Note: the PDK is modified. The flow below ran on ASAP7 with modified .lib files, in which the cells' delays, pin capacitances and power were randomly rescaled. The results are therefore not those of the original ASAP7. The other PDK files (.lef, .gds, wire RC) are unchanged.

File: src/rtl/prog_loader_if.sv
// ---------------------------------------------------------------------------
// prog_loader_if
// Byte stream carrying a program image into prog_loader.
//   in_valid : producer has a byte on in_data
//   in_data  : stream byte (word count, then big-endian instruction words)
//   in_ready : loader accepts the byte on this rising edge
// A byte moves on a rising edge where in_valid && in_ready.
// master = byte producer, slave = loader.
// ---------------------------------------------------------------------------
interface prog_loader_if;
  logic       in_valid;
  logic [7:0] in_data;
  logic       in_ready;

  modport master (output in_valid, output in_data, input in_ready);
  modport slave  (input in_valid, input in_data, output in_ready);
endinterface

File: src/rtl/prog_loader.sv
// ---------------------------------------------------------------------------
// prog_loader
// Program-load and run sequencer for the single-cycle processor. Takes a
// byte stream (count byte, then big-endian 32-bit words), writes one word
// per WRITE cycle into instruction memory, idles the load port for one GAP
// cycle, holds working high for RUN_CYCLES cycles, then reports done.
//
// Ports:
//   clock, rst_n    : rising-edge clock, asynchronous active-low reset
//   start           : one-cycle pulse, honoured in IDLE or DONE
//   abort           : level, returns to IDLE from any state (beats start)
//   stream          : byte stream slave (in_valid/in_data/in_ready)
//   addr/wr/wdata   : instruction memory load port (word index address)
//   working         : processor run enable
//   done, err       : run finished / header error; held until start/abort
// All outputs are registered.
// ---------------------------------------------------------------------------
module prog_loader #(
  parameter int IMEM_DEPTH = 32,
  parameter int RUN_CYCLES = 155
) (
  input  logic         clock,
  input  logic         rst_n,
  input  logic         start,
  input  logic         abort,
  prog_loader_if.slave stream,
  output logic [31:0]  addr,
  output logic         wr,
  output logic [31:0]  wdata,
  output logic         working,
  output logic         done,
  output logic         err
);

  // Word index width; the count byte limits usable depth to 255 anyway.
  localparam int IDX_W = (IMEM_DEPTH > 1) ? $clog2(IMEM_DEPTH) : 1;

  typedef enum logic [2:0] {
    S_IDLE, S_HEADER, S_LOAD, S_WRITE, S_GAP, S_RUN, S_DONE
  } state_t;

  state_t           state, state_nx;
  logic [7:0]       count;
  logic [IDX_W-1:0] idx;
  logic [1:0]       byte_cnt;
  logic [23:0]      shift;     // first three bytes of the word in flight
  logic [15:0]      run_cnt;
  logic             in_ready_q;

  logic             fire, hdr_ok, last_word, run_last;
  logic             in_ready_nx, wr_nx, working_nx, done_nx, err_nx;
  logic [31:0]      addr_nx, wdata_nx;

  assign stream.in_ready = in_ready_q;
  assign fire      = stream.in_valid && in_ready_q;
  assign hdr_ok    = (stream.in_data != 8'd0) &&
                     ({24'd0, stream.in_data} <= 32'(IMEM_DEPTH));
  assign last_word = (({{(9-IDX_W){1'b0}}, idx} + 9'd1) == {1'b0, count});
  assign run_last  = (run_cnt == 16'(RUN_CYCLES - 1));

  // State register.
  // NOTE: sequential state uses non-blocking assignments so every register
  // samples pre-edge values, independent of process ordering.
  always_ff @(posedge clock or negedge rst_n) begin
    if (!rst_n) state <= S_IDLE;
    else        state <= state_nx;
  end

  // Next-state logic.
  // NOTE: every combinational output gets a default first so no path
  // leaves it unassigned, which would infer a latch.
  always_comb begin
    state_nx = state;
    case (state)
      S_IDLE:   if (start) state_nx = S_HEADER;
      S_HEADER: if (fire)  state_nx = hdr_ok ? S_LOAD : S_DONE;
      S_LOAD:   if (fire && byte_cnt == 2'd3) state_nx = S_WRITE;
      S_WRITE:  state_nx = last_word ? S_GAP : S_LOAD;
      S_GAP:    state_nx = S_RUN;
      S_RUN:    if (run_last) state_nx = S_DONE;
      S_DONE:   if (start) state_nx = S_HEADER;
      default:  state_nx = S_IDLE;
    endcase
    if (abort) state_nx = S_IDLE;
  end

  // Output decode, from the state being entered so the registered outputs
  // line up with that state.
  always_comb begin
    in_ready_nx = (state_nx == S_HEADER) || (state_nx == S_LOAD);
    wr_nx       = (state_nx == S_WRITE);
    addr_nx     = '0;
    wdata_nx    = '0;
    if (state_nx == S_WRITE) begin
      addr_nx  = 32'(idx);
      wdata_nx = {shift, stream.in_data};  // 4th byte goes straight to LSB
    end
    working_nx  = (state_nx == S_RUN);
    done_nx     = (state_nx == S_DONE);
    // Only a bad header reaches DONE from HEADER; DONE keeps its flag.
    err_nx      = (state_nx == S_DONE) &&
                  ((state == S_HEADER) || ((state == S_DONE) && err));
  end

  // Output registers.
  always_ff @(posedge clock or negedge rst_n) begin
    if (!rst_n) begin
      in_ready_q <= 1'b0;
      wr         <= 1'b0;
      addr       <= '0;
      wdata      <= '0;
      working    <= 1'b0;
      done       <= 1'b0;
      err        <= 1'b0;
    end else begin
      in_ready_q <= in_ready_nx;
      wr         <= wr_nx;
      addr       <= addr_nx;
      wdata      <= wdata_nx;
      working    <= working_nx;
      done       <= done_nx;
      err        <= err_nx;
    end
  end

  // Datapath: count, word index, byte assembly, run counter.
  always_ff @(posedge clock or negedge rst_n) begin
    if (!rst_n) begin
      count    <= '0;
      idx      <= '0;
      byte_cnt <= '0;
      shift    <= '0;
      run_cnt  <= '0;
    end else if (abort) begin
      // Discard any partial word so a later load starts clean.
      idx      <= '0;
      byte_cnt <= '0;
      shift    <= '0;
      run_cnt  <= '0;
    end else begin
      case (state)
        S_HEADER: if (fire && hdr_ok) begin
          count    <= stream.in_data;
          idx      <= '0;
          byte_cnt <= '0;
          shift    <= '0;
        end
        S_LOAD: if (fire) begin
          shift    <= {shift[15:0], stream.in_data};
          byte_cnt <= byte_cnt + 2'd1;   // wraps to 0 on the 4th byte
        end
        S_WRITE: if (!last_word) idx <= idx + IDX_W'(1);
        S_GAP:   run_cnt <= '0;
        S_RUN:   run_cnt <= run_cnt + 16'd1;
        default: ;
      endcase
    end
  end

endmodule

File: src/flat_wrapper.sv
// flat-port wrapper written by rule: the top's interface ports become plain ports
module prog_loader_flat 
#(
  parameter int IMEM_DEPTH = 32,
  parameter int RUN_CYCLES = 155
)
  (clock, rst_n, start, abort, addr, wr, wdata, working, done, err, stream_in_valid, stream_in_data, stream_in_ready);
  prog_loader_if stream_i ();
  input  logic clock;
  input  logic rst_n;
  input  logic start;
  input  logic abort;
  output logic [31:0] addr;
  output logic wr;
  output logic [31:0] wdata;
  output logic working;
  output logic done;
  output logic err;
  input wire logic [$bits(stream_i.in_valid)-1:0] stream_in_valid;
  input wire logic [$bits(stream_i.in_data)-1:0] stream_in_data;
  output wire logic [$bits(stream_i.in_ready)-1:0] stream_in_ready;
  assign stream_i.in_valid = stream_in_valid;
  assign stream_i.in_data = stream_in_data;
  assign stream_in_ready = stream_i.in_ready;
  prog_loader #(.IMEM_DEPTH(IMEM_DEPTH), .RUN_CYCLES(RUN_CYCLES)) u_core (.clock(clock), .rst_n(rst_n), .start(start), .abort(abort), .stream(stream_i), .addr(addr), .wr(wr), .wdata(wdata), .working(working), .done(done), .err(err));
endmodule
File: config.mk
export PLATFORM = asap7
export DESIGN_NAME = prog_loader_flat
export DESIGN_NICKNAME = d
export VERILOG_FILES = /design/src/rtl/prog_loader_if.sv /design/src/rtl/prog_loader.sv /design/src/flat_wrapper.sv
export SDC_FILE = /design/constraint.sdc
export NUM_CORES = 1
export LEC_CHECK = 0
export BUFFER_PORTS_ARGS = -buffer_cell BUFx2_ASAP7_75t_R
export CAP_MARGIN = 10
export CORE_ASPECT_RATIO = 0.9
export CORE_MARGIN = 2.5
export CORE_UTILIZATION = 42
export CORNER = WC
export DETAILED_ROUTE_END_ITERATION = 10
export GPL_ROUTABILITY_DRIVEN = 0
export PLACE_DENSITY_LB_ADDON = 0.08
export SLEW_MARGIN = 10
export SYNTH_ARGS = -nofsm -noshare
export SYNTH_HDL_FRONTEND = slang
export SYNTH_SLANG_ARGS = --single-unit
export WC_NLDM_LIB_FILES = /design/modified/asap7sc7p5t_AO_RVT_SS_nldm_211120.lib /design/modified/asap7sc7p5t_INVBUF_RVT_SS_nldm_220122.lib /design/modified/asap7sc7p5t_OA_RVT_SS_nldm_211120.lib /design/modified/asap7sc7p5t_SIMPLE_RVT_SS_nldm_211120.lib /design/modified/asap7sc7p5t_SEQ_RVT_SS_nldm_220123.lib
File: constraint.sdc
# times in ps, capacitances in fF
create_clock -name clock -period 650 [get_ports clock]
set_input_delay 32.5 -clock clock [delete_from_list [all_inputs] [get_ports clock]]
set_output_delay 32.5 -clock clock [all_outputs]
set_load 2 [all_outputs]
File: asap7_excerpts/config.mk
# Some lines of asap7/config.mk
# The design's config.mk overrides what is set with ?=.
export DONT_USE_CELLS          = *x1p*_ASAP7* *xp*_ASAP7*
export DONT_USE_CELLS          += SDF* ICG*
export IO_PLACER_H             ?= M4
export IO_PLACER_V             ?= M5
export MIN_ROUTING_LAYER       ?= M2
export MIN_CLK_ROUTING_LAYER   ?= M4
export MAX_ROUTING_LAYER       ?= M7
File: asap7_excerpts/tech.lef
# Some lines of asap7/lef/asap7_tech_1x_201209.lef
LAYER M2
  TYPE ROUTING ;
  DIRECTION HORIZONTAL ;
  WIDTH 0.018 ;
  PITCH 0.045 0.036 ;
END M2
LAYER M3
  TYPE ROUTING ;
  DIRECTION VERTICAL ;
  PITCH 0.036 ;
  WIDTH 0.018 ;
END M3
LAYER M4
  TYPE ROUTING ;
  DIRECTION HORIZONTAL ;
  PITCH 0.048 ;
  WIDTH 0.024 ;
END M4
LAYER M5
  TYPE ROUTING ;
  DIRECTION VERTICAL ;
  PITCH 0.048 ;
  WIDTH 0.024 ;
END M5
LAYER M6
  TYPE ROUTING ;
  DIRECTION HORIZONTAL ;
  PITCH 0.064 ;
  WIDTH 0.032 ;
END M6
LAYER M7
  TYPE ROUTING ;
  DIRECTION VERTICAL ;
  PITCH 0.064 ;
  WIDTH 0.032 ;
  TYPE ROUTING ;
  DIRECTION VERTICAL ;
END M7
# Some lines of asap7/lef/asap7sc7p5t_28_R_1x_220121a.lef
SITE asap7sc7p5t
  CLASS CORE ;
  SIZE 0.054 BY 0.270 ;
END asap7sc7p5t
File: asap7_excerpts/setRC.tcl
# Some lines of asap7/setRC.tcl
# Resistance in kohm and capacitance in fF, per um of wire. Final timing uses extracted values instead.
set_layer_rc -layer M2 -resistance 4.62311E-02 -capacitance 1.84542E-01
set_layer_rc -layer M3 -resistance 3.63251E-02 -capacitance 1.53955E-01
set_layer_rc -layer M4 -resistance 2.03083E-02 -capacitance 1.89434E-01
set_layer_rc -layer M5 -resistance 1.93005E-02 -capacitance 1.71593E-01
set_layer_rc -layer M6 -resistance 1.18619E-02 -capacitance 1.76146E-01
set_layer_rc -layer M7 -resistance 1.25311E-02 -capacitance 1.47030E-01
set_wire_rc -signal -resistance 3.23151E-02 -capacitance 1.73323E-01
set_wire_rc -clock -resistance 5.13971E-02 -capacitance 1.44549E-01
File: asap7_excerpts/modified/cells.lib
/* Modified .lib (not the original ASAP7 values) */
/* Excerpt of the modified library that the flow read. Cells: for some kinds of gate, the type with
   the most total area after synthesis of run 1. Some cells of the worst setup path after synthesis
   of run 1 are included. Delay tables are given for some arcs of that path, cut to the rows and
   columns near its slews and loads. Where several tables fit an arc's edges, the slowest sets its
   delay; tables that set no delay on this path are left out. The other tables are samples, cut to
   their first index points. Units and nominal conditions, the same in each file, are given once.
   Everything else is left out. */
/* /design/modified/asap7sc7p5t_AO_RVT_SS_nldm_211120.lib (modified) */
library (asap7sc7p5t_AO_RVT_SS_nldm_211120) {
  delay_model : table_lookup;
  capacitive_load_unit (1,ff);
  leakage_power_unit : "1pW";
  time_unit : "1ps";
  voltage_unit : "1V";
  nom_voltage : 0.63;
  lu_table_template (delay_template_7x7_x1) {
    variable_1 : input_net_transition;
    variable_2 : total_output_net_capacitance;
  }
  cell (AO21x1_ASAP7_75t_R) {
    area : 0.08748;
    leakage_power () {
      value : 2808.2;
    }
    pin (Y) {
      direction : output;
      function : "(A1 * A2) + (B)";
      timing () {
        related_pin : "A1";
        timing_sense : positive_unate;
        timing_type : combinational;
        cell_rise (delay_template_7x7_x1) {
          index_1 ("5, 10, 20");
          index_2 ("0.72, 1.44");
          values ( \
            "16.926, 20.5277", \
            "17.7921, 21.396", \
            "19.4674, 23.0477" \
          );
        }
      }
    }
    pin (A1) {
      direction : input;
      capacitance : 0.653423;
      rise_capacitance : 0.653423;
      fall_capacitance : 0.643966;
    }
    pin (A2) {
      direction : input;
      capacitance : 0.67088;
      rise_capacitance : 0.670578;
      fall_capacitance : 0.67088;
    }
    pin (B) {
      direction : input;
      capacitance : 0.672009;
      rise_capacitance : 0.667183;
      fall_capacitance : 0.672009;
    }
  }
}
/* /design/modified/asap7sc7p5t_INVBUF_RVT_SS_nldm_220122.lib (modified) */
library (asap7sc7p5t_INVBUF_RVT_SS_nldm_211120) {
  lu_table_template (delay_template_7x7_x1) {
    variable_1 : input_net_transition;
    variable_2 : total_output_net_capacitance;
  }
  power_lut_template (power_template_7x7_x1) {
    variable_1 : input_transition_time;
    variable_2 : total_output_net_capacitance;
  }
  cell (BUFx2_ASAP7_75t_R) {
    area : 0.0729;
    leakage_power () {
      value : 3960.39;
    }
    pin (Y) {
      direction : output;
      function : "A";
      timing () {
        related_pin : "A";
        timing_sense : positive_unate;
        timing_type : combinational;
        cell_rise (delay_template_7x7_x1) {
          index_1 ("5, 10");
          index_2 ("1.44, 2.88");
          values ( \
            "17.085, 20.7934", \
            "18.4129, 22.1379" \
          );
        }
      }
    }
    pin (A) {
      direction : input;
      capacitance : 0.74962;
      rise_capacitance : 0.74962;
      fall_capacitance : 0.749435;
    }
  }
  cell (INVx1_ASAP7_75t_R) {
    area : 0.04374;
    leakage_power () {
      value : 1845.68;
    }
    pin (Y) {
      direction : output;
      function : "!A";
      timing () {
        related_pin : "A";
        timing_sense : negative_unate;
        timing_type : combinational;
        cell_rise (delay_template_7x7_x1) {
          index_1 ("5, 10, 20");
          index_2 ("0.72, 1.44");
          values ( \
            "5.66354, 8.33528", \
            "6.67213, 9.36231", \
            "8.6697, 11.4164" \
          );
        }
      }
      internal_power () {
        related_pin : "A";
        rise_power (power_template_7x7_x1) {
          index_1 ("5, 10, 20");
          index_2 ("0.72, 1.44");
          values ( \
            "0.0651973, 0.0662038", \
            "0.0633336, 0.0647682", \
            "0.061198, 0.0621899" \
          );
        }
      }
    }
    pin (A) {
      direction : input;
      capacitance : 0.671369;
      rise_capacitance : 0.671369;
      fall_capacitance : 0.67061;
    }
  }
}
/* /design/modified/asap7sc7p5t_OA_RVT_SS_nldm_211120.lib (modified) */
library (asap7sc7p5t_OA_RVT_SS_nldm_211120) {
  lu_table_template (delay_template_7x7_x1) {
    variable_1 : input_net_transition;
    variable_2 : total_output_net_capacitance;
  }
  power_lut_template (power_template_7x7_x1) {
    variable_1 : input_transition_time;
    variable_2 : total_output_net_capacitance;
  }
  cell (OA21x2_ASAP7_75t_R) {
    area : 0.10206;
    pin (Y) {
      direction : output;
      function : "(A1 * B) + (A2 * B)";
      timing () {
        related_pin : "B";
        timing_sense : positive_unate;
        timing_type : combinational;
        when : "(A1 * !A2)";
        cell_rise (delay_template_7x7_x1) {
          index_1 ("5, 10, 20");
          index_2 ("1.44, 2.88");
          values ( \
            "24.1586, 28.6347", \
            "25.2063, 29.6589", \
            "27.1333, 31.5945" \
          );
        }
      }
    }
    pin (A1) {
      direction : input;
      capacitance : 0.595086;
      rise_capacitance : 0.589664;
      fall_capacitance : 0.595086;
    }
    pin (A2) {
      direction : input;
      capacitance : 0.629792;
      rise_capacitance : 0.629792;
      fall_capacitance : 0.628888;
    }
    pin (B) {
      direction : input;
      capacitance : 0.616665;
      rise_capacitance : 0.616665;
      fall_capacitance : 0.609635;
    }
  }
  cell (OAI21x1_ASAP7_75t_R) {
    area : 0.11664;
    leakage_power () {
      value : 2558.34;
    }
    pin (Y) {
      direction : output;
      function : "(!A1 * !A2) + (!B)";
      internal_power () {
        related_pin : "B";
        when : "(!A1 * A2)";
        rise_power (power_template_7x7_x1) {
          index_1 ("5, 10, 20");
          index_2 ("0.72, 1.44");
          values ( \
            "0.281138, 0.284656", \
            "0.276141, 0.279651", \
            "0.269402, 0.27413" \
          );
        }
      }
    }
    pin (A1) {
      direction : input;
      capacitance : 1.19276;
      rise_capacitance : 1.19276;
      fall_capacitance : 1.18144;
    }
    pin (A2) {
      direction : input;
      capacitance : 1.01427;
      rise_capacitance : 1.01427;
      fall_capacitance : 1.0121;
    }
    pin (B) {
      direction : input;
      capacitance : 1.35437;
      rise_capacitance : 1.3533;
      fall_capacitance : 1.35437;
    }
  }
}
/* /design/modified/asap7sc7p5t_SIMPLE_RVT_SS_nldm_211120.lib (modified) */
library (asap7sc7p5t_SIMPLE_RVT_SS_nldm_211120) {
  lu_table_template (delay_template_7x7_x1) {
    variable_1 : input_net_transition;
    variable_2 : total_output_net_capacitance;
  }
  cell (AND3x1_ASAP7_75t_R) {
    area : 0.08748;
    leakage_power () {
      value : 3814.73;
    }
    pin (Y) {
      direction : output;
      function : "(A * B * C)";
      timing () {
        related_pin : "A";
        timing_sense : positive_unate;
        timing_type : combinational;
        cell_rise (delay_template_7x7_x1) {
          index_1 ("5, 10");
          index_2 ("0.72, 1.44, 2.88");
          values ( \
            "16.5051, 19.5077, 24.7166", \
            "17.1281, 20.113, 25.3368" \
          );
        }
      }
    }
    pin (A) {
      direction : input;
      capacitance : 0.565128;
      rise_capacitance : 0.563457;
      fall_capacitance : 0.565128;
    }
    pin (B) {
      direction : input;
      capacitance : 0.526467;
      rise_capacitance : 0.526467;
      fall_capacitance : 0.517044;
    }
    pin (C) {
      direction : input;
      capacitance : 0.525653;
      rise_capacitance : 0.525653;
      fall_capacitance : 0.514409;
    }
  }
  cell (MAJx2_ASAP7_75t_R) {
    area : 0.13122;
    leakage_power () {
      value : 6645.91;
    }
    pin (Y) {
      direction : output;
      function : "(A * B) + (A * C) + (B * C)";
      timing () {
        related_pin : "A";
        timing_sense : positive_unate;
        timing_type : combinational;
        cell_rise (delay_template_7x7_x1) {
          index_1 ("5, 10, 20");
          index_2 ("1.44, 2.88");
          values ( \
            "27.9048, 33.0876", \
            "29.2472, 34.4155", \
            "32.0606, 37.2176" \
          );
        }
      }
    }
    pin (A) {
      direction : input;
      capacitance : 0.83382;
      rise_capacitance : 0.833391;
      fall_capacitance : 0.83382;
    }
    pin (B) {
      direction : input;
      capacitance : 1.56934;
      rise_capacitance : 1.55675;
      fall_capacitance : 1.56934;
    }
    pin (C) {
      direction : input;
      capacitance : 1.32393;
      rise_capacitance : 1.32393;
      fall_capacitance : 1.32137;
    }
  }
  cell (NAND2x1_ASAP7_75t_R) {
    area : 0.08748;
    leakage_power () {
      value : 1948.01;
    }
    pin (Y) {
      direction : output;
      function : "(!A) + (!B)";
      timing () {
        related_pin : "A";
        timing_sense : negative_unate;
        timing_type : combinational;
        cell_rise (delay_template_7x7_x1) {
          index_1 ("5, 10");
          index_2 ("0.72, 1.44");
          values ( \
            "10.4164, 13.7193", \
            "11.5605, 14.8918" \
          );
        }
      }
    }
    pin (A) {
      direction : input;
      capacitance : 1.12838;
      rise_capacitance : 1.12838;
      fall_capacitance : 1.08875;
    }
    pin (B) {
      direction : input;
      capacitance : 1.12782;
      rise_capacitance : 1.12771;
      fall_capacitance : 1.12782;
    }
  }
  cell (NOR2x1_ASAP7_75t_R) {
    area : 0.08748;
    leakage_power () {
      value : 3273.12;
    }
    pin (Y) {
      direction : output;
      function : "(!A * !B)";
      timing () {
        related_pin : "A";
        timing_sense : negative_unate;
        timing_type : combinational;
        cell_rise (delay_template_7x7_x1) {
          index_1 ("5, 10");
          index_2 ("0.72, 1.44");
          values ( \
            "8.50627, 11.3428", \
            "9.50185, 12.3595" \
          );
        }
      }
    }
    pin (A) {
      direction : input;
      capacitance : 0.949607;
      rise_capacitance : 0.922223;
      fall_capacitance : 0.949607;
    }
    pin (B) {
      direction : input;
      capacitance : 0.965211;
      rise_capacitance : 0.965211;
      fall_capacitance : 0.96347;
    }
  }
  cell (OR3x1_ASAP7_75t_R) {
    area : 0.08748;
    leakage_power () {
      value : 2523.65;
    }
    pin (Y) {
      direction : output;
      function : "(A) + (B) + (C)";
      timing () {
        related_pin : "B";
        timing_sense : positive_unate;
        timing_type : combinational;
        cell_fall (delay_template_7x7_x1) {
          index_1 ("10, 20, 40");
          index_2 ("0.72, 1.44, 2.88");
          values ( \
            "26.5457, 29.9095, 35.4139", \
            "27.8278, 31.195, 36.7024", \
            "30.4828, 33.8589, 39.3428" \
          );
        }
      }
      timing () {
        related_pin : "C";
        timing_sense : positive_unate;
        timing_type : combinational;
        cell_fall (delay_template_7x7_x1) {
          index_1 ("10, 20, 40, 80");
          index_2 ("2.88, 5.76");
          values ( \
            "35.9053, 45.3534", \
            "37.1119, 46.5552", \
            "39.3288, 48.7954", \
            "43.193, 52.7509" \
          );
        }
      }
    }
    pin (A) {
      direction : input;
      capacitance : 0.730408;
      rise_capacitance : 0.730408;
      fall_capacitance : 0.729424;
    }
    pin (B) {
      direction : input;
      capacitance : 0.679501;
      rise_capacitance : 0.670731;
      fall_capacitance : 0.679501;
    }
    pin (C) {
      direction : input;
      capacitance : 0.680194;
      rise_capacitance : 0.668312;
      fall_capacitance : 0.680194;
    }
  }
  cell (OR5x1_ASAP7_75t_R) {
    area : 0.11664;
    pin (Y) {
      direction : output;
      function : "(A) + (B) + (C) + (D) + (E)";
      timing () {
        related_pin : "C";
        timing_sense : positive_unate;
        timing_type : combinational;
        cell_fall (delay_template_7x7_x1) {
          index_1 ("10, 20, 40");
          index_2 ("2.88, 5.76, 11.52");
          values ( \
            "52.8039, 63.8097, 82.6794", \
            "53.9032, 64.9571, 83.8073", \
            "55.9855, 67.0048, 85.8624" \
          );
        }
      }
    }
    pin (A) {
      direction : input;
      capacitance : 0.642467;
      rise_capacitance : 0.642467;
      fall_capacitance : 0.639698;
    }
    pin (B) {
      direction : input;
      capacitance : 0.578203;
      rise_capacitance : 0.569909;
      fall_capacitance : 0.578203;
    }
    pin (C) {
      direction : input;
      capacitance : 0.576148;
      rise_capacitance : 0.565351;
      fall_capacitance : 0.576148;
    }
    pin (D) {
      direction : input;
      capacitance : 0.57785;
      rise_capacitance : 0.565133;
      fall_capacitance : 0.57785;
    }
    pin (E) {
      direction : input;
      capacitance : 0.627321;
      rise_capacitance : 0.613288;
      fall_capacitance : 0.627321;
    }
  }
  cell (TIEHIx1_ASAP7_75t_R) {
    area : 0.04374;
    leakage_power () {
      value : 2.05391;
    }
    pin (H) {
      direction : output;
      function : "1";
    }
  }
  cell (XNOR2x2_ASAP7_75t_R) {
    area : 0.16038;
    leakage_power () {
      value : 3903.15;
    }
    pin (Y) {
      direction : output;
      function : "(A * B) + (!A * !B)";
    }
    pin (A) {
      direction : input;
      capacitance : 0.911213;
      rise_capacitance : 0.910391;
      fall_capacitance : 0.911213;
    }
    pin (B) {
      direction : input;
      capacitance : 0.867379;
      rise_capacitance : 0.867379;
      fall_capacitance : 0.781384;
    }
  }
  cell (XOR2x2_ASAP7_75t_R) {
    area : 0.16038;
    pin (Y) {
      direction : output;
      function : "(A * !B) + (!A * B)";
      timing () {
        related_pin : "B";
        timing_sense : negative_unate;
        timing_type : combinational;
        when : "A";
        cell_rise (delay_template_7x7_x1) {
          index_1 ("10, 20");
          index_2 ("1.44, 2.88");
          values ( \
            "35.3309, 39.5753", \
            "37.8371, 42.0851" \
          );
        }
      }
    }
    pin (A) {
      direction : input;
      capacitance : 0.855728;
      rise_capacitance : 0.791342;
      fall_capacitance : 0.855728;
    }
    pin (B) {
      direction : input;
      capacitance : 0.910168;
      rise_capacitance : 0.910168;
      fall_capacitance : 0.902084;
    }
  }
}
/* /design/modified/asap7sc7p5t_SEQ_RVT_SS_nldm_220123.lib (modified) */
library (asap7sc7p5t_SEQ_RVT_SS_nldm_220123) {
  lu_table_template (delay_template_7x7) {
    variable_1 : input_net_transition;
    variable_2 : total_output_net_capacitance;
  }
  power_lut_template (passive_power_template_7x1) {
    variable_1 : input_transition_time;
  }
  cell (DFFASRHQNx1_ASAP7_75t_R) {
    area : 0.37908;
    leakage_power () {
      value : 4965.44;
    }
    pin (QN) {
      direction : output;
      function : "IQN";
      timing () {
        related_pin : "CLK";
        timing_sense : non_unate;
        timing_type : rising_edge;
        cell_fall (delay_template_7x7) {
          index_1 ("5, 10");
          index_2 ("5.76, 11.52");
          values ( \
            "75.9108, 95.8371", \
            "77.0345, 96.9827" \
          );
        }
      }
    }
    pin (CLK) {
      direction : input;
      capacitance : 0.442662;
      rise_capacitance : 0.442662;
      fall_capacitance : 0.442064;
      internal_power () {
        when : "(!D * !RESETN * !SETN * !QN)";
        rise_power (passive_power_template_7x1) {
          index_1 ("5, 10, 20");
          values ( \
            "0.171937, 0.170664, 0.168647" \
          );
        }
      }
    }
    pin (D) {
      direction : input;
      capacitance : 0.538367;
      rise_capacitance : 0.538367;
      fall_capacitance : 0.532127;
    }
    pin (RESETN) {
      direction : input;
      capacitance : 0.718106;
      rise_capacitance : 0.718106;
      fall_capacitance : 0.715087;
    }
    pin (SETN) {
      direction : input;
      capacitance : 1.04694;
      rise_capacitance : 1.04694;
      fall_capacitance : 1.04642;
    }
    ff (IQN,IQNN) {
      clear : "!SETN";
      clocked_on : "CLK";
      next_state : "!D";
      preset : "!RESETN";
    }
  }
}
Results with the modified .lib:
==> The excerpt's cells in the synthesized netlist of run 1 <==
{ "synth_cells_by_type": {"columns": ["cell_type", "n", "total_area_um2"], "rows": [
  ["DFFASRHQNx1", 100, 37.908],
  ["INVx1", 82, 3.587],
  ["OAI21x1", 29, 3.383],
  ["AND3x1", 38, 3.324],
  ["BUFx2", 41, 2.989],
  ["AO21x1", 28, 2.449],
  ["OR3x1", 28, 2.449],
  ["OA21x2", 22, 2.245],
  ["NOR2x1", 18, 1.575],
  ["NAND2x1", 17, 1.487],
  ["XNOR2x2", 6, 0.962],
  ["OR5x1", 5, 0.583],
  ["XOR2x2", 3, 0.481],
  ["MAJx2", 1, 0.131],
  ["TIEHIx1", 1, 0.044],
  ["types not in the excerpt (22)", 82, 9.652],
  ["total", 501, 73.250]
]} }

==> Slew, load and delay along the worst setup path after synthesis of run 1 <==
No wires, ideal clock.
{ "synth_launch": {"path_type": "register -> register", "launch_clk_at_ps": 0.0} }
{ "synth_path_arcs": {"columns": ["cell_type", "arc", "edge_in_out", "input_slew_ps", "load_cap_fF", "cell_delay_ps", "out_arrival_ps"], "rows": [
  ["DFFASRHQNx1", "CLK to QN", "rise to fall", 0.0, 6.27, 76.5, 76.5],
  ["OR3x1", "C to Y", "fall to fall", 55.9, 4.42, 45.9, 122.5],
  ["OR5x1", "C to Y", "fall to fall", 33.3, 3.08, 56.1, 178.5],
  ["OR3x1", "C to Y", "fall to fall", 31.0, 2.99, 38.7, 217.2],
  ["OR3x1", "B to Y", "fall to fall", 25.1, 0.90, 29.4, 246.6],
  ["XOR2x2", "B to Y", "fall to rise", 12.8, 0.62, 33.6, 280.2],
  ["OA21x2", "B to Y", "rise to rise", 10.3, 0.54, 22.5, 302.7]
]} }
{ "synth_path_end": {"arrival_time_ps": 302.7, "required_ps": 629.6, "setup_slack_ps": 327.0} }

Results with the modified .lib:
==> results of run 1 <==
## area by class of cell
type | instances | area share [%]
clock inverters | 6 | 0.553
clock buffers | 10 | 1.19
inverters | 84 | 4.39
well taps | 90 | 3.11
repair buffers | 72 | 6.24
multi-input cells | 267 | 32.9
flip-flops and latches | 100 | 45.0
tie cells | 127 | 6.59
## per-stage QoR
stage / setup WS (ps) / cell area, um2 / std cells / utilization [%] / power [mW]
final: 279 / 84.3 / 756 / 50.0 / 0.182
after CTS: 278 / 84.3 / 756 / 50.0 / 0.183
after detailed placement: 284 / 81.6 / 723 / 48.4 / 0.109
after global routing: 264 / 84.3 / 756 / 50.0 / 0.191
after global placement: 290 / 81.6 / 723 / 48.4 / 0.109
after floorplan: 327 / 78.7 / 626 / - / 0.105
## report_power, final
| part | internal (mW) | total [mW] | leakage, nW | switching (mW) |
|---|---|---|---|---|
| Combinational | 0.00996 | 0.0384 | 1230 | 0.0272 |
| Clock | 0.0228 | 0.0726 | 52.6 | 0.0497 |
| Sequential | 0.0679 | 0.0708 | 233 | 0.00265 |
## per-layer routing
metal / routed length [um] / GRT usage, % / up-vias
M7: 0 / 0 / -
M6: 0 / 0 / 0
M5: 45 / 1.27 / 0
M4: 140 / 2.83 / 50
M3: 677 / 10.2 / 240
M2: 606 / 12.1 / 2651
M1: - / - / 1800
## kinds of logic (layout without fill, tap and decap cells)
kind of cell | Yosys count | after routing | synth area share [%]
AND/OR/NAND/NOR | 155 | 155 | 20.0
buffers and inverters | 132 | 172 | 10.2
AO/OA/AOI/OAI | 101 | 101 | 15.5
flip-flops | 100 | 100 | 51.8
XOR/XNOR | 10 | 10 | 2.21
other | 2 | 127 | 0.119
adder cells (fa/ha/maj) | 1 | 1 | 0.179
## cell usage in the layout, fill, tap and decap left out, types with 3 or more instances in the layout
cell / count
XOR2x2_ASAP7_75t_R: 3
AND4x1_ASAP7_75t_R: 6
OR3x1_ASAP7_75t_R: 28
OA21x2_ASAP7_75t_R: 22
OAI21x1_ASAP7_75t_R: 29
XNOR2x2_ASAP7_75t_R: 6
OR2x2_ASAP7_75t_R: 6
OA211x2_ASAP7_75t_R: 8
INVx1_ASAP7_75t_R: 84
NOR2x2_ASAP7_75t_R: 9
BUFx2_ASAP7_75t_R: 71
AND2x2_ASAP7_75t_R: 16
AO31x2_ASAP7_75t_R: 3
NAND2x1_ASAP7_75t_R: 17
BUFx4_ASAP7_75t_R: 9
OR5x1_ASAP7_75t_R: 5
NOR2x1_ASAP7_75t_R: 18
AOI21x1_ASAP7_75t_R: 4
OR4x1_ASAP7_75t_R: 8
TIELOx1_ASAP7_75t_R: 27
DFFASRHQNx1_ASAP7_75t_R: 100
AND3x1_ASAP7_75t_R: 38
TIEHIx1_ASAP7_75t_R: 100
AO21x1_ASAP7_75t_R: 28
## repair_timing
item,4_1_cts,5_1_grt
hold buffers,17,0
endpoints found under the hold margin,23,0
setup buffers,0,0
gates resized for setup,0,0
## sequential cells by signal (all words and copies together), names as in the netlist
name,cells
u_core.count,8
u_core.byte_cnt,2
u_core.done,1
u_core.wdata,32
u_core.addr,5
u_core.idx,5
u_core.working,1
u_core.err,1
u_core.stream.in_ready,1
u_core.shift,24
u_core.run_cnt,16
u_core.wr,1
u_core.state,3
## how the worst min path moves through the flow
| stage | endpoint | cells past startpoint |
|---|---|---|
| finish | u_core.wdata[10] | 1 |
| global route | u_core.wdata[9] | 1 |
| CTS | u_core.count[3] | 3 |
| detailed placement | u_core.shift[19] | 1 |
| global placement | u_core.shift[20] | 1 |
| floorplan | u_core.addr[0] | 0 |
==> reports/metrics.csv, run 1 <==
metric,value,unit
timing.critical_path.arrival,421,ps
port-buffer-count,54,
critPathTopFamily,compound AO/OA/AOI/OAI gates,
core_region_area,169,um2
worst-endpoint-required,701,ps
sinks_on_clock_net,100,
final_period_minus_worst_setup_slack,371,ps
cts-htree-levels,3,
reg2reg_to,u_core.wdata[9],
dr.pass1.iters,4,
ir_drop,1.04,mV
synth_area_per_cell,0.146,um2
fin_hold_ws,1.75,ps
p_leak,1520,nW
drt-vias-per-instance,6.27,
synth_cells,501,
synthArstFlopShare,100,%
timing.hold.worst.class,primary input to async pin,
postSynthRegisterBits,100,
synthesis.area,73.3,um2
ys_warn_count,1,
netlist.top_cell.by_area,DFFASRHQNx1_ASAP7_75t_R,
num_vias,4741,
worst_setup_hold_path_clk_slew,31,ps
largest_fanout_of_any_net_on_the_critical_path,23,
area.sequential,37.9,um2
numCtsBuffers,9,
ys_dominant_reg_cell,DFFASRHQNx1_ASAP7_75t_R,
cts_tree,done,
syn_to_final_growth,15.1,%
antenna_cells_inserted,0,
setup_skew,5.75,ps
start_util,43.4,%
routed_wirelength,1470,um
start_kind,register,
ys_types,37,
area_contributors_post_synth,"DFFASRHQNx1_ASAP7_75t_R, INVx1_ASAP7_75t_R, OAI21x1_ASAP7_75t_R",
die_area,332,um2
kind_of_end_point_of_the_critical_path,register,
wire_per_inst,1.94,um
max-slew-margin-rel,20.4,%
grt_first_pass_wirelength,2320,um
netlist_top_cells_count,"DFFASRHQNx1_ASAP7_75t_R, INVx1_ASAP7_75t_R, BUFx2_ASAP7_75t_R",
ctsRootBufferMaster,BUFx4_ASAP7_75t_R,
fraction_of_final_layout_cells_sized_beyond_drive_strength_1,24.8,%
ant_nets,0,
clkLatencyLatePin,71,ps
grt_start_max_net_pins,66,
crit_cells,6,
max_capacitance_violation_count,0,
cp_num_buf_inv,1,
sequential_to_total_area_share_from_yosys_stat,51.8,%
max_slew.worst_pin.slew,255,ps
outcome,"finished, final reports clean",
fp-row-count,45,
grt-ovfl-total,0,
dr.first_iter.drc_count,121,
timing.final.crit_share,57.0,%
dieHeight,17.5,um
setup-violations-final,0,
io-pin-count,82,
detailedPlacementHpwl,1070,um
multi_input_gate_area_in_the_final_layout,27.8,um2
critical_path_class,register to register,
crit_path_start,u_core.state[1],
final-hold-violation-count,0,
grt_util_all_layers,5.41,%
rsz_0062_raised_after_global_routing,false,
worst_r2r_startpoint,u_core.state[1],
cp_cell_sequence,INVx2 -> OR3x1 -> OR4x1 -> OA211x2 -> AOI21x1 -> AND3x1,
dieWidth,18.9,um
crit_end,u_core.wdata[9],
rrSetupSlack,279,ps
report.final.slew_viol_count,0,
worstRegToRegCells,6,
synth.top_cell.area_share,51.8,%
nets,674,
number_of_global_route_vias_before_repair,4372,
n_fill_cell,901,
achievable-frequency,2700,MHz
cp_slowest_cell,AOI21x1_ASAP7_75t_R,
synth.most_common_cell,DFFASRHQNx1_ASAP7_75t_R,
setup_tns,0,ps
power_density,2160,nW/um2
clock_tree.buffer_depth,2,
cpPeakStageDelay,90,ps
drc_violation_count_after_routing,0,
Power figures use the tool's default switching activity.
==> inputs of run 2 (changes only) <==
- ABC_AREA: unset -> 1
- clock period: 650 -> 370 ps (I/O delays scaled with it)
Results with the modified .lib:
==> run 2 against run 1 <==
Synthesized area grew 0.18%. Combinational power grew 68%. Clock skew grew 0.68 ps. Hold slack gained 3.7 ps. Clock power grew 98%. Sequential power grew 84%. Total power grew 86%. Maximum frequency grew 7.8%. Utilization grew 1.4 points. Largest cell class unchanged. Clock-buffer cell count grew 1.
==> reports/metrics.csv, run 2 <==
metric,value,unit,change
post-cts-setup-buffer-count,0,,unchanged
syn_to_final_growth,18.0,%,was 15.1%
timing.critical_path.arrival,396,ps,was 421 ps
critical_path_class,register to register,,unchanged
postSynthRegisterBits,100,,unchanged
setup_tns,0,ps,unchanged
dieHeight,17.5,um,about the same
worstRegToRegCells,11,,was 6
synth.most_common_cell,INVx1_ASAP7_75t_R,,was DFFASRHQNx1_ASAP7_75t_R
dr.first_iter.drc_count,82,,was 121
synthesis.area,73.4,um2,was 73.3 um2
cp_cell_sequence,NOR2x2 -> AOI21x1 -> NOR2x1 -> NOR2x1 -> NOR2x1 -> NOR2x1 -> AOI21x1 -> OA21x2 -> BUFx3 -> AND2x2 -> BUFx2,,was INVx2 -> OR3x1 -> OR4x1 -> OA211x2 -> AOI21x1 -> AND3x1
kind_of_end_point_of_the_critical_path,register,,unchanged
p_leak,1830,nW,was 1520 nW
max-slew-margin-rel,42.9,%,was 20.4%
report.final.slew_viol_count,0,,unchanged
grt_util_all_layers,5.14,%,was 5.41%
power_density,3910,nW/um2,was 2160 nW/um2
fp-row-count,45,,unchanged
ys_dominant_reg_cell,DFFASRHQNx1_ASAP7_75t_R,,unchanged
timing.critical_path.mode_cell,NOR2x1_ASAP7_75t_R,,
synthArstFlopShare,100,%,unchanged
clockPowerShare,42.6,%,was 39.9%
critPathTopFamily,simple AND/OR/NAND/NOR gates,,was compound AO/OA/AOI/OAI gates
final_core_utilization,51.4,%,was 50.0%
achievable-frequency,2910,MHz,was 2700 MHz
ctsRootBufferMaster,BUFx4_ASAP7_75t_R,,unchanged
worst_r2r_startpoint,u_core.idx[1],,was u_core.state[1]
synth_cells,525,,was 501
wire_per_inst,1.70,um,was 1.94 um
drc_violation_count_after_routing,0,,unchanged
crit_end,u_core.wdata[7],,was u_core.wdata[9]
ys_warn_count,1,,unchanged
synth.top_cell.area_share,51.7,%,was 51.8%
port-buffer-count,54,,unchanged
timing.hold.worst.class,primary input to register,,was primary input to async pin
nets,721,,was 674
numCtsBuffers,9,,unchanged
placement.setup.worst_slack,43.1,ps,was 284 ps
area_contributors_post_synth,"DFFASRHQNx1_ASAP7_75t_R, INVx1_ASAP7_75t_R, NOR2x1_ASAP7_75t_R",,"was DFFASRHQNx1_ASAP7_75t_R, INVx1_ASAP7_75t_R, OAI21x1_ASAP7_75t_R"
worst-endpoint-required,422,ps,was 701 ps
area.sequential,37.9,um2,unchanged
n_fill_cell,931,,was 901
cpPeakStageDelay,81,ps,was 90 ps
detailedPlacementHpwl,1020,um,was 1070 um
final_critical_path_setup_slack,25.9,ps,was 279 ps
number_of_global_route_vias_before_repair,4360,,was 4372
pwr-share-comb,19.0,%,was 21.1%
layout_top_registers,"u_core.wdata x32, u_core.shift x24, u_core.run_cnt x16",,unchanged
outcome,"finished, final reports clean",,unchanged
largest_reg_flops,32,,unchanged
final-hold-violation-count,0,,unchanged
grt_start_max_net_pins,52,,was 66
multi_input_gate_area_in_the_final_layout,26.2,um2,was 27.8 um2
clkLatencyLatePin,71,ps,about the same
sw_frac_of_total,41.3,%,was 43.8%
setup_skew,6.43,ps,was 5.75 ps
grt-ovfl-total,0,,unchanged
sinks_on_clock_net,100,,unchanged
io-pin-count,82,,unchanged
worst_setup_hold_path_clk_slew,33,ps,was 31 ps
start_util,43.5,%,was 43.4%
num_vias,4490,,was 4741
clock_tree.buffer_depth,2,,unchanged
ys_types,31,,was 37
crit_path_start,u_core.idx[1],,was u_core.state[1]
wl_m4,111,um,was 140 um
fraction_of_final_layout_cells_sized_beyond_drive_strength_1,25.2,%,was 24.8%
sequential_to_total_area_share_from_yosys_stat,51.7,%,was 51.8%
ir_drop,1.89,mV,was 1.04 mV
max_slew.worst_pin.slew,183,ps,was 255 ps
rrSetupSlack,26,ps,was 279 ps
netlist.top_cell.by_area,DFFASRHQNx1_ASAP7_75t_R,,unchanged
netlist_top_cells_count,"INVx1_ASAP7_75t_R, DFFASRHQNx1_ASAP7_75t_R, NOR2x1_ASAP7_75t_R",,"was DFFASRHQNx1_ASAP7_75t_R, INVx1_ASAP7_75t_R, BUFx2_ASAP7_75t_R"
setup-violations-final,0,,unchanged
die_area,332,um2,about the same
drt-vias-per-instance,5.59,,was 6.27
ant_nets,0,,unchanged
detail_route.wirelength.m2,580,um,was 606 um
reg2reg_to,u_core.wdata[7],,was u_core.wdata[9]
cp_slowest_cell,DFFASRHQNx1_ASAP7_75t_R,,was AOI21x1_ASAP7_75t_R
fin_total_pwr,339,uW,was 182 uW
rsz_0062_raised_after_global_routing,false,,unchanged
internal_power,197,uW,was 101 uW
cp_num_buf_inv,2,,was 1
final_period_minus_worst_setup_slack,344,ps,was 371 ps
cts_tree,done,,unchanged
highest_count_cells_in_the_layout_ignoring_fill_and_taps,"INVx1_ASAP7_75t_R, DFFASRHQNx1_ASAP7_75t_R, TIEHIx1_ASAP7_75t_R",,"was DFFASRHQNx1_ASAP7_75t_R, TIEHIx1_ASAP7_75t_R, INVx1_ASAP7_75t_R"
cts-htree-levels,3,,unchanged
timing.final.crit_share,93.0,%,was 57.0%
synth_area_per_cell,0.140,um2,was 0.146 um2
max_capacitance_violation_count,0,,unchanged
crit_cells,11,,was 6
largest_fanout_of_any_net_on_the_critical_path,13,,was 23
most_frequent_standard_cell_in_the_layout_excluding_fill_and_tap_cells,INVx1_ASAP7_75t_R,,
routed_wirelength,1370,um,was 1470 um
antenna_cells_inserted,0,,unchanged
core_region_area,169,um2,unchanged
start_kind,register,,unchanged
dr.pass1.iters,4,,unchanged
biggest_register,u_core.wdata,,unchanged
m3_length,630,um,was 677 um
sequentialPowerShare,38.4,%,was 38.9%
dieWidth,18.9,um,about the same
psw,140,uW,was 79.6 uW
grt_first_pass_wirelength,2220,um,was 2320 um
-- run 2: changes by cell type after synthesis, sizes merged, moves of 13 or more --
cell | previous run | this run
OR3 | 28 | 2
OAI21 | 29 | 5
AND2 | 16 | 58
NOR2 | 27 | 60
OA21 | 22 | 8
AO22 | 0 | 24
AO21 | 28 | 15
INV | 84 | 133
-- run 2: cell families (layout without fill, tap and decap cells) --
family | count (synthesis) | after routing | share of synthesized area [%]
AOI/OAI and AO/OA | 73 | 73 | 11.6
xor gates and xnor gates | 5 | 5 | 1.09
buffers and inverters | 172 | 235 | 12.5
DFF | 100 | 100 | 51.7
other | 2 | 127 | 0.119
and+or+nand+nor | 173 | 173 | 23.0
-- run 2: worst register-to-register path, delay by kind of cell, from the launching register on --
kind,cells,stage delay (ps)
AND/OR/NAND/NOR,6,96
AO/OA/AOI/OAI,3,94
flip-flops,1,81
buffers and inverters,2,54
-- run 2: stage by stage --
stage / cell area [um2] / hold WS (ps) / std cells
2_1_floorplan: 78.8 / 1.27 / 650
3_3_place_gp: 82.8 / 41.2 / 762
3_5_place_dp: 82.8 / 41.5 / 762
4_1_cts: 86.4 / 0.119 / 800
5_1_grt: 86.6 / 0.101 / 803
6_report: 86.6 / 5.45 / 803
-- run 2: what timing repair did --
action / 4_1_cts / 5_1_grt
hold endpoints to repair: 76 / 11
endpoints found under the setup margin: 0 / 0
hold buffers: 22 / 3
resized for setup: 0 / 0
-- run 2: worst min-delay path by stage --
stage                 startpoint               to  slack [ps]  depth (start not counted)
2_1_floorplan              rst_n   u_core.addr[0]           1                          0
3_3_place_gp   stream_in_data[7]  u_core.wdata[7]          41                          2
3_5_place_dp   stream_in_data[7]  u_core.wdata[7]          41                          2
4_1_cts        stream_in_data[6]  u_core.wdata[6]         0.1                          4
5_1_grt        stream_in_data[4]  u_core.wdata[4]         0.1                          4
6_report       stream_in_data[0]  u_core.wdata[0]           5                          4
-- run 2: metal layers --
| layer | share of wire (%) | GRT usage (%) |
|---|---|---|
| M7 | 0 | 0 |
| M2 | 42 | 11.6 |
| M4 | 8.1 | 2.61 |
| M3 | 46 | 9.60 |
| M5 | 3.3 | 1.33 |
| M6 | 0 | 0 |
-- run 2: final cells by class --
cell class / instances / area share [%]
Sequential cell: 100 / 43.8
Timing Repair Buffer: 86 / 7.47
Tap cell: 90 / 3.03
Tie cell: 127 / 6.41
Clock inverter: 5 / 0.741
Clock buffer: 11 / 1.53
Inverter: 133 / 6.77
Multi-Input combinational cell: 251 / 30.3
-- run 2: power groups by stage --
stage	Sequential, mW	Clock [mW]	Combinational [mW]
after global routing	0.131	0.156	0.0693
after detailed placement	0.134	0	0.0603
after CTS	0.130	0.149	0.0639
after floorplan	0.133	0	0.0498
after global placement	0.134	0	0.0598
final	0.130	0.144	0.0644
